`config.mk`:
```
export PLATFORM = ihp-sg13g2
export DESIGN_NAME = mem_arbiter
export DESIGN_NICKNAME = d
export VERILOG_FILES = /design/src/rtl/mem_arbiter.sv
export SDC_FILE = /design/constraint.sdc
export NUM_CORES = 1
export LEC_CHECK = 0
export ABC_AREA = 1
export BUFFER_PORTS_ARGS = -buffer_cell sg13g2_buf_2
export CAP_MARGIN = 0
export CORE_UTILIZATION = 52
export CTS_CLUSTER_DIAMETER = 50
export DETAILED_ROUTE_END_ITERATION = 10
export PLACE_DENSITY = 0.95
export RECOVER_POWER = 100
export SLEW_MARGIN = 20
export SYNTH_ARGS = -nofsm -noshare
export SYNTH_HDL_FRONTEND = slang
export SYNTH_SLANG_ARGS = --single-unit
```
`constraint.sdc`:
```
create_clock -name clk -period 2.7 [get_ports clk]
set_input_delay 0.405 -clock clk [delete_from_list [all_inputs] [get_ports clk]]
set_output_delay 0.405 -clock clk [all_outputs]
set_load 0.02 [all_outputs]
```
`src/rtl/mem_arbiter.sv`:
```
// Memory arbiter: grants one of dcache fill, icache fill or store-buffer drain
// to a single fixed-latency memory port, with a starvation guard for stores.
module mem_arbiter #(
  parameter int DATA_BITS        = 32,
  parameter int ADDRESS_BITS     = 32,
  parameter int LINE_BITS        = 128,
  parameter int MEM_LATENCY      = 4,
  parameter int STB_STARVE_LIMIT = 4
) (
  input  logic                    clk,
  input  logic                    rst,
  input  logic                    stbReq,
  input  logic [ADDRESS_BITS-1:0] stbAddr,
  input  logic [DATA_BITS-1:0]    stbData,
  output logic                    stbAck,
  input  logic                    icReq,
  input  logic [ADDRESS_BITS-1:0] icAddr,
  output logic                    icAck,
  output logic [LINE_BITS-1:0]    icLine,
  input  logic                    dcReq,
  input  logic [ADDRESS_BITS-1:0] dcAddr,
  output logic                    dcAck,
  output logic [LINE_BITS-1:0]    dcLine,
  output logic                    memEn,
  output logic                    memWe,
  output logic [ADDRESS_BITS-1:0] memAddr,
  output logic [DATA_BITS-1:0]    memWData,
  input  logic [LINE_BITS-1:0]    memRData,
  output logic                    busy
);

  localparam int LINE_OFF  = $clog2(LINE_BITS / 8);
  localparam int WORD_OFF  = $clog2(DATA_BITS / 8);
  localparam logic [ADDRESS_BITS-1:0] LINE_MASK = ~ADDRESS_BITS'((64'd1 << LINE_OFF) - 64'd1);
  localparam logic [ADDRESS_BITS-1:0] WORD_MASK = ~ADDRESS_BITS'((64'd1 << WORD_OFF) - 64'd1);
  localparam logic [3:0] CNT_LOAD   = 4'(MEM_LATENCY - 1);
  localparam logic [7:0] STARVE_MAX = 8'(STB_STARVE_LIMIT);

  typedef enum logic [1:0] {IDLE, ACCESS, ACK} arbStateT;
  typedef enum logic [1:0] {GNT_NONE, GNT_DC, GNT_IC, GNT_STB} grantT;

  arbStateT                state;
  grantT                   grant;
  grantT                   nextGrant;
  logic [3:0]              cnt;
  logic [7:0]              starveCnt;
  logic [LINE_BITS-1:0]    lineReg;
  logic [ADDRESS_BITS-1:0] nextAddr;

  // Reads normally win; a store that has watched too many reads go by takes the port.
  always_comb begin
    nextGrant = GNT_NONE;
    nextAddr  = '0;
    if (stbReq && starveCnt >= STARVE_MAX) nextGrant = GNT_STB;
    else if (dcReq)                        nextGrant = GNT_DC;
    else if (icReq)                        nextGrant = GNT_IC;
    else if (stbReq)                       nextGrant = GNT_STB;
    case (nextGrant)
      GNT_DC:  nextAddr = dcAddr & LINE_MASK;
      GNT_IC:  nextAddr = icAddr & LINE_MASK;
      GNT_STB: nextAddr = stbAddr & WORD_MASK;
      default: nextAddr = '0;
    endcase
  end

  assign icLine = lineReg;
  assign dcLine = lineReg;

  // memEn/memWe are raised one edge early so they land exactly in the cnt==0 cycle.
  always_ff @(posedge clk) begin
    if (rst) begin
      state     <= IDLE;
      grant     <= GNT_NONE;
      cnt       <= '0;
      starveCnt <= '0;
      lineReg   <= '0;
      memEn     <= 1'b0;
      memWe     <= 1'b0;
      memAddr   <= '0;
      memWData  <= '0;
      stbAck    <= 1'b0;
      icAck     <= 1'b0;
      dcAck     <= 1'b0;
      busy      <= 1'b0;
    end else begin
      memEn  <= 1'b0;
      memWe  <= 1'b0;
      stbAck <= 1'b0;
      icAck  <= 1'b0;
      dcAck  <= 1'b0;
      case (state)
        IDLE: begin
          if (!stbReq) starveCnt <= '0;
          if (nextGrant != GNT_NONE) begin
            grant    <= nextGrant;
            memAddr  <= nextAddr;
            memWData <= stbData;
            cnt      <= CNT_LOAD;
            state    <= ACCESS;
            busy     <= 1'b1;
            memEn    <= (CNT_LOAD == 4'd0);
            memWe    <= (CNT_LOAD == 4'd0) && (nextGrant == GNT_STB);
            if (nextGrant == GNT_STB)
              starveCnt <= '0;
            else if (stbReq && starveCnt < STARVE_MAX)
              starveCnt <= starveCnt + 8'd1;
          end
        end
        ACCESS: begin
          if (cnt != 4'd0) begin
            cnt   <= cnt - 4'd1;
            memEn <= (cnt == 4'd1);
            memWe <= (cnt == 4'd1) && (grant == GNT_STB);
          end else begin
            state <= ACK;
            if (grant != GNT_STB) lineReg <= memRData;
            stbAck <= (grant == GNT_STB);
            icAck  <= (grant == GNT_IC);
            dcAck  <= (grant == GNT_DC);
          end
        end
        ACK: begin
          state <= IDLE;
          busy  <= 1'b0;
        end
        default: state <= IDLE;
      endcase
    end
  end

endmodule

```
==> run summary, run 1 <==
Worst skew pair latency -> 0.29 ns
Iteration-0 DRC Markers -> 873
Total number of vias -> 10620
Placed cell count -> 1864
Leak Pwr -> 832.9 nW
Reg2reg start -> cnt[0]
Multi-input gate area -> 6193 µm²
TNS Setup -> 0 ns
Antenna cells -> 0
Flop2flop setup slack -> 0.71 ns
Total Power -> 9.903 mW
CTS tree -> done
WHS Endpoint -> cnt[3]
Root buffer cell -> buf_8
Crit path arrival time -> 2.10 ns
R2r endpoint -> dcLine[49]
Setup Crit Path Kind -> register to register
Synth warn -> 1
Register area share after synthesis -> 52.92%
Max-fanout violation count -> 0
CP cell instances -> nor2_2, nand2_1, nor2_1, nand2_1, inv_1, buf_1, buf_1, buf_1, nor2_1, nor3_1
Layout fillers -> 1792
Initial Util -> 52.94%
Nets@finish -> 2167
Overflow after GRT -> 0
WL/cell -> 30.68 µm
P per Cell Area -> 390.3 nW/µm²
Headroom to the max-slew limit -> 87.67%
GP Congestion -> 0.6190
Tmin final -> 1.987 ns
Die area -> 51510 µm²
Total Routing Usage GR -> 14.51%
Slowest stage cell, crit path -> nand2_1
Post-synthesis cell type count -> 23
Final period utilization -> 73.60%
Worst hold start -> cnt[3]
Worst path most repeated cell -> buf_1
Hold Crit Depth -> 2
WP data required -> 2.82 ns
Row count -> 50
Number of gates resized after CTS -> 0
Antenna Nets Post-Route -> 0
Metal4 usage -> 1.232%
Worst Tran Pin Value -> 0.3092 ns
R2R depth -> 10
Final Hold Fails -> 0
Post-DP HPWL -> 45020 µm
Final setup viols -> 0
Tap cells -> 0
Vias in the first global route -> 10440
Metal2 Resource Use GR -> 36.74%
Fin cells -> 1921
Max Fclk -> 503.3 MHz
Cts bufs inserted -> 40
Critical Path End Type -> register
Post-Synthesis Cell Area -> 19160 µm²
GRT Max-Usage Layer -> Metal2
Clk buf depth -> 3
# IOs -> 587
Status -> finished, final reports clean
Max-Cap Viols -> 0
Clock skew -> 0.01429 ns
Metal3 Usage GRT -> 21.65%
Worst IR Drop VDD -> 6.309 mV
Critical path's largest stage delay -> 0.27 ns
Area growth syn-to-layout -> 32.42%
Global-route wire length before repair -> 84790 µm
Clock sink total -> 207
Critical Path Fanout Max -> 8
Startpoint Class -> register
Drt pass-1 iters -> 5
Initial antenna violation count -> 0
Drt drc -> 0
Slew Viols, Final -> 0
Cell count after synthesis -> 1178
Die H -> 227.0 µm
Hold buffers post-CTS -> 0
Min-Delay Path Class -> register to register
Post-Route WL -> 58930 µm
Synthesized flop and latch total -> 207
Vias/cell -> 5.527
Largest net degree at the start of global routing -> 9
H-tree Lvls -> 3
Die W -> 227.0 µm
Final core utilization -> 70.10%
Post-CTS Setup Inserts -> 0
CTS clk-pin slew, worst paths -> 0.03 ns
Syn Area/Cell -> 16.27 µm²
Register Area -> 10140 µm²
Core ar. -> 36200 µm²
RSZ-0062 raised after global routing -> false
Port Buffer Count -> 574
Layout cell share with drive strength beyond 1 -> 19.05%
-- cell families after synthesis --
family	count (synthesis)	share of synthesized area (%)
AOI/OAI and AO/OA	135	6.410
xor gates and xnor gates	2	0.1515
buffers and inverters	258	11.71
DFF	207	52.92
other	2	0.07575
and+or+nand+nor	574	28.73
-- metal layers --
| metal | vias up | wire [µm] | share of wire, % |
|---|---|---|---|
| Metal5 | - | 92 | 0.16 |
| Metal4 | 8 | 3893 | 6.6 |
| Metal3 | 548 | 25550 | 43 |
| Metal2 | 4981 | 29400 | 50 |
| Metal1 | 5081 | - | - |
-- report_power, final --
part / internal (mW) / total [mW] / switching [mW]
sequential: 4.74 / 4.97 / 0.230
combinational: 0.572 / 1.86 / 1.28
clock: 2.06 / 3.08 / 1.02
-- how the worst max path moves through the flow --
stage / start / end / cells past startpoint
finish: cnt[0] / dcLine[49] / 10
global route: cnt[2] / dcLine[60] / 10
detailed placement: rst / dcLine[111] / 7
CTS: cnt[0] / dcLine[51] / 10
floorplan: icReq / memAddr[12] / 9
global placement: rst / dcLine[111] / 7
-- final cells by class --
| type | instances | share of cell area (%) |
|---|---|---|
| flip-flops and latches | 207 | 39.96 |
| multi-input cells | 711 | 24.40 |
| repair buffers | 685 | 21.37 |
| clock buffers | 44 | 6.836 |
| tie cells | 209 | 5.978 |
| inverters | 52 | 1.115 |
| clock inverters | 13 | 0.3289 |
-- per-stage QoR --
stage / hold WS, ns / cell area (µm²) / worst slack, ns
floorplan: 0.2549 / 20660 / 1.581
finish: 0.2810 / 25370 / 0.7129
global route: 0.2775 / 25370 / 0.4724
detailed placement: 0.2748 / 24720 / 0.7932
CTS: 0.2512 / 26540 / 0.9055
global placement: 0.2651 / 24720 / 0.8170
-- worst max-delay path: cells and delay by family, from the launching register on --
family | cells | cell delay [ns]
AND/OR/NAND/NOR | 6 | 0.79
buffers and inverters | 4 | 0.83
flip-flops | 1 | 0.21
-- state kept, by name, summed over array words and instances (netlist names), 2 cells and up --
name / flops
memAddr: 30
dcLine: 128
starveCnt: 3
state: 2
cnt: 4
memWData: 32
grant: 2
-- cell usage in the layout, fill, tap and decap left out --
cell type and n:
buf_16 32, nand2_1 73, nor2b_1 33, nor3_1 96, nor2_2 27, nand3_1 33, buf_8 12, a21oi_1 70
a21o_1 1, nand2b_1 3, inv_2 4, dfrbpq_1 207, nor3_2 41, inv_4 1, inv_1 60, tiehi 207
tielo 2, buf_1 436, buf_2 249, nor2_1 268, xnor2_1 2, o21ai_1 64
-- Yosys cell counts (all sizes together) --
| library cell | count | share of area, % |
|---|---|---|
| a21o | 1 | 0.066 |
| a21oi | 70 | 3.3 |
| buf | 206 | 10 |
| dfrbpq | 207 | 53 |
| inv | 52 | 1.5 |
| nand2 | 73 | 2.8 |
| nand2b | 3 | 0.14 |
| nand3 | 33 | 1.6 |
| nor2 | 295 | 12 |
| nor2b | 33 | 1.6 |
| nor3 | 137 | 11 |
| o21ai | 64 | 3.0 |
| tiehi | 1 | 0.038 |
| tielo | 1 | 0.038 |
| xnor2 | 2 | 0.15 |
No activity file was read; power rests on OpenSTA's default activity.
==> inputs of run 2 (changes only) <==
Settings changed: ABC_AREA 1 to 0, CORE_UTILIZATION 52 to 43, PLACE_DENSITY 0.95 to 0.88.
Clock period 2.7 ns to 1.6 ns, I/O delays scaled along.
==> run summary, run 2 <==
Layout fillers -> 2528
Final period utilization -> 87.69%
Overflow after GRT -> 0
Slew Viols, Final -> 0
Largest net degree at the start of global routing -> 9
Clock Power Share -> 39.0%
Antenna cells -> 0
Finished Cell Area -> 26310 µm²
Layout cell share with drive strength beyond 1 -> 25.01%
Clock skew -> 0.01055 ns
Syn Area/Cell -> 16.98 µm²
P_int -> 12.81 mW
Most frequent cells after synthesis -> 271 x nand2_1, 207 x dfrbpq_1, 161 x buf_1
Die H -> 248.2 µm
WP data required -> 1.75 ns
WL Metal2 -> 27740 µm
Iteration-0 DRC Markers -> 638
Max-fanout violation count -> 0
WL/cell -> 27.54 µm
Gate power share -> 13.1%
Tmin final -> 1.403 ns
Max-Cap Viols -> 0
Most common cell in the synthesized netlist -> nand2_1
Critical Path Fanout Max -> 8
Pre-CTS setup slack -> 0.2213 ns
P per Cell Area -> 619.4 nW/µm²
Register Area -> 10140 µm²
Synth warn -> 1
Post-DP HPWL -> 44210 µm
Headroom to the max-slew limit -> 89.99%
Root buffer cell -> buf_8
Port Buffer Count -> 574
Final Hold Fails -> 0
Hold Crit Depth -> 3
Area leader, netlist -> dfrbpq_1
Worst IR Drop VDD -> 12.88 mV
Most frequent cells in the layout -> 447 x buf_1, 318 x nand2_1, 256 x buf_2, 207 x dfrbpq_1, 207 x tiehi
Register area share after synthesis -> 51.88%
Worst skew pair latency -> 0.30 ns
Area growth syn-to-layout -> 34.62%
Worst Tran Pin Value -> 0.2509 ns
Global-route wire length before repair -> 76560 µm
Core ar. -> 45010 µm²
Drt pass-1 iters -> 4
Main synth FF type -> dfrbpq_1
Vias in the first global route -> 10160
TNS Setup -> 0 ns
Crit path arrival time -> 1.56 ns
Metal4 WL -> 2418 µm
Metal3 Wirelength -> 22640 µm
Post-synthesis cell type count -> 31
Clock sink total -> 207
Yosys top cell area share -> 51.88%
Post-Synthesis Cell Area -> 19550 µm²
Cell count after synthesis -> 1151
Setup Crit Path Kind -> register to register
CTS clk-pin slew, worst paths -> 0.02 ns
Drt drc -> 0
Critical Path End Type -> register
Vias/cell -> 5.193
Final core utilization -> 58.46%
Status -> finished, final reports clean
Total Routing Usage GR -> 10.81%
Die W -> 248.2 µm
R2R depth -> 6
Die area -> 61610 µm²
Initial Util -> 43.43%
Antenna Nets Post-Route -> 0
GP Congestion -> 0.6010
Startpoint Class -> register
Post-CTS Setup Inserts -> 0
Sequential share of power -> 47.9%
Cts bufs inserted -> 42
Commonest non-fill, non-tap cell in the layout -> buf_1
CTS tree -> done
P_sw -> 3.487 mW
Min-Delay Path Class -> primary input to register
Leak Pwr -> 1322 nW
Initial antenna violation count -> 0
Total number of vias -> 9966
Final setup viols -> 0
Nets@finish -> 2154
Hold buffers post-CTS -> 0
Max Fclk -> 712.8 MHz
Row count -> 56
Synthesized flop and latch total -> 207
Multi-input gate area -> 6561 µm²
RSZ-0062 raised after global routing -> false
Tap cells -> 0
Post-Route WL -> 52850 µm
# IOs -> 587
Clk buf depth -> 3
Worst Slack Setup Final -> 0.1970 ns
Max reg flops -> 128
Post-detailed-placement cell area -> 24850 µm²
Number of gates resized after CTS -> 0
H-tree Lvls -> 3
Net Sw Frac -> 21.39%
Top cells by area, synth -> dfrbpq_1 52%, nand2_1 10%, a21oi_2 7.5%, nand2_2 6.3%, buf_1 6.0%
run 2: critical path, stage by stage (launching register included):
cell and delay (ns):
dfrbpq_1 0.20, or2_1 0.19, a21oi_1 0.21, buf_1 0.26, buf_1 0.17, nand2_1 0.12, a21oi_1 0.12
run 2: worst paths after layout:
kind,slack (ns),start,end
min,0.11,memRData[89],dcLine[89]
max,0.20,state[1],memWData[25]
min reg2reg,0.30,grant[0],icAck
max reg2reg,0.20,state[1],memWData[25]
run 2: power by group through the flow:
stage | registers, mW | logic, mW | clock network, mW
global placement | 7.85 | 2.24 | 0
CTS | 7.82 | 2.32 | 6.40
global route | 7.84 | 2.32 | 6.62
detailed placement | 7.87 | 2.30 | 0
floorplan | 8.04 | 1.42 | 0
finish | 7.81 | 2.13 | 6.36
run 2: area by class of cell:
class                   count  area share [%]
tie cells                 209           5.764
multi-input cells         714           24.93
inverters                   9          0.1862
flip-flops and latches    207           38.54
repair buffers            710           21.68
clock inverters            14          0.4068
clock buffers              56           8.495
run 2: cells by family (layout without fill, tap and decap cells):
logic type	Yosys count	in the layout	share of synthesized area, %
flip-flops	207	207	51.88
buffers and inverters	228	789	13.11
other	2	209	0.07426
AND/OR/NAND/NOR	421	421	18.19
AO/OA/AOI/OAI	293	293	16.75
run 2: routing by layer:
layer   GRT usage, %  vias to the layer above  share of wire, %
Metal1             -                     5126                 -
Metal3         16.53                      310                43
Metal4        0.2547                        2               4.6
Metal2         27.63                     4528                53
Metal5             0                        -             0.085
run 2: metrics by stage:
step / hold slack [ns] / total power, mW / std cells
2_1_floorplan: 0.2523 / 9.456 / 1358
3_3_place_gp: 0.2744 / 10.09 / 1849
3_5_place_dp: 0.2767 / 10.17 / 1849
4_1_cts: 0.07669 / 16.54 / 1919
5_1_grt: 0.06372 / 16.78 / 1919
6_report: 0.1055 / 16.30 / 1919
==> inputs of run 3 (changes only) <==
Settings changed: PLACE_DENSITY 0.88 to 0.78.
==> run summary, run 3 (synthesis results as in run 2) <==
Status -> finished, final reports clean
Max-Cap Viols -> 0
Overflow after GRT -> 0
Cts bufs inserted -> 43
Startpoint Class -> register
Total Routing Usage GR -> 10.77%
Worst IR Drop VDD -> 15.13 mV
Finished Cell Area -> 26420 µm²
Final Hold Fails -> 0
Commonest non-fill, non-tap cell in the layout -> buf_1
Setup Crit Path Kind -> register to register
Post-Route WL -> 52150 µm
P per Cell Area -> 618.1 nW/µm²
Clock Power Share -> 39.0%
Global-route wire length before repair -> 76500 µm
Initial antenna violation count -> 0
Layout cell share with drive strength beyond 1 -> 26.96%
Clk buf depth -> 3
Die W -> 248.2 µm
Worst Tran Pin Value -> 0.2609 ns
WL/cell -> 27.25 µm
Post-detailed-placement cell area -> 24860 µm²
RSZ-0062 raised after global routing -> false
H-tree Lvls -> 3
Net Sw Frac -> 21.28%
Clock sink total -> 207
Worst skew pair latency -> 0.30 ns
Initial Util -> 43.43%
Headroom to the max-slew limit -> 89.60%
Final period utilization -> 88.36%
CTS tree -> done
Max-fanout violation count -> 0
Area growth syn-to-layout -> 35.19%
Total number of vias -> 9807
Slew Viols, Final -> 0
Largest net degree at the start of global routing -> 9
Drt drc -> 0
Antenna cells -> 0
Slowest stage cell, crit path -> and4_1
Core ar. -> 45010 µm²
TNS Setup -> 0 ns
Hold buffers post-CTS -> 0
Drt pass-1 iters -> 5
Critical path's largest stage delay -> 0.27 ns
Min-Delay Path Class -> primary input to register
Vias/cell -> 5.124
Die H -> 248.2 µm
Port Buffer Count -> 574
Die area -> 61610 µm²
Max reg flops -> 128
P_sw -> 3.476 mW
GP Congestion -> 0.6092
Most frequent cells in the layout -> 438 x buf_1, 283 x nand2_1, 261 x buf_2, 207 x dfrbpq_1, 207 x tiehi
P_int -> 12.86 mW
Critical Path End Type -> register
# IOs -> 587
Iteration-0 DRC Markers -> 584
Antenna Nets Post-Route -> 0
Vias in the first global route -> 10100
WP data required -> 1.77 ns
Sequential share of power -> 47.8%
Crit path arrival time -> 1.58 ns
Leak Pwr -> 1307 nW
Gate power share -> 13.1%
Max Fclk -> 707.3 MHz
Nets@finish -> 2153
Tmin final -> 1.414 ns
Final setup viols -> 0
Worst path most repeated cell -> buf_1
Critical Path Fanout Max -> 8
Row count -> 56
Number of gates resized after CTS -> 0
Post-CTS Setup Inserts -> 0
Clock skew -> 0.01486 ns
Tap cells -> 0
Root buffer cell -> buf_8
CP cell instances -> nor2b_2, and4_1, buf_8, buf_1, buf_1, nand2_1, a21oi_2
Post-DP HPWL -> 43740 µm
CTS clk-pin slew, worst paths -> 0.03 ns
[run 3: changes by cell type in the layout (fill, tap and decap cells not counted)]
cell / delta
buf_4: +1
a21oi_2: -5
buf_1: -9
inv_2: +2
inv_4: -3
buf_2: +5
nand2_1: -35
a21oi_1: +5
nand2_2: +35
inv_1: -2
buf_16: +1
[run 3: power by group through the flow]
stage / sequential (mW) / combinational, mW / clock, mW
after floorplan: 8.04 / 1.42 / 0
after global placement: 7.86 / 2.25 / 0
after detailed placement: 7.87 / 2.29 / 0
after CTS: 7.82 / 2.31 / 6.43
after global routing: 7.85 / 2.33 / 6.65
final: 7.81 / 2.14 / 6.38
[run 3: final timing paths]
check	from	to	slack [ns]	cells after the start
worst max-delay path	state[0]	dcLine[114]	0.19	7
worst min-delay path	memRData[49]	dcLine[49]	0.10	3
worst min register to register	grant[0]	icAck	0.29	1
worst max register to register	state[0]	dcLine[114]	0.19	7
[run 3: metal layers]
metal	vias up	routed length (µm)	global-route usage [%]
Metal1	5110	-	-
Metal4	5	1618	0.2901
Metal3	233	22420	16.46
Metal5	-	20	0
Metal2	4459	28090	27.52
[run 3: cell type report]
| class | count | area (µm²) |
|---|---|---|
| multi-input cells | 714 | 6661 |
| flip-flops and latches | 207 | 10140 |
| tie cells | 209 | 1517 |
| fillers | 2581 | 18590 |
| clock inverters | 11 | 78.02 |
| inverters | 9 | 48.99 |
| repair buffers | 708 | 5723 |
| clock buffers | 56 | 2257 |
[run 3: metrics by stage]
stage	utilization, %	total power, mW	instances	hold WS, ns	worst slack, ns
CTS	60.42	16.56	1914	0.07152	0.1763
finish	58.71	16.33	1914	0.1004	0.1862
global placement	55.24	10.10	1847	0.2824	0.2327
detailed placement	55.24	10.17	1847	0.2895	0.1771
global route	58.71	16.83	1914	0.06401	0.04569
floorplan	-	9.456	1358	0.2523	0.5530
[run 3: worst max-delay path, delay by kind of cell, from the launching register on]
| family | cells | cell delay [ns] |
|---|---|---|
| DFF | 1 | 0.20 |
| buffers and inverters | 3 | 0.48 |
| AOI/OAI and AO/OA | 1 | 0.06 |
| and+or+nand+nor | 3 | 0.54 |
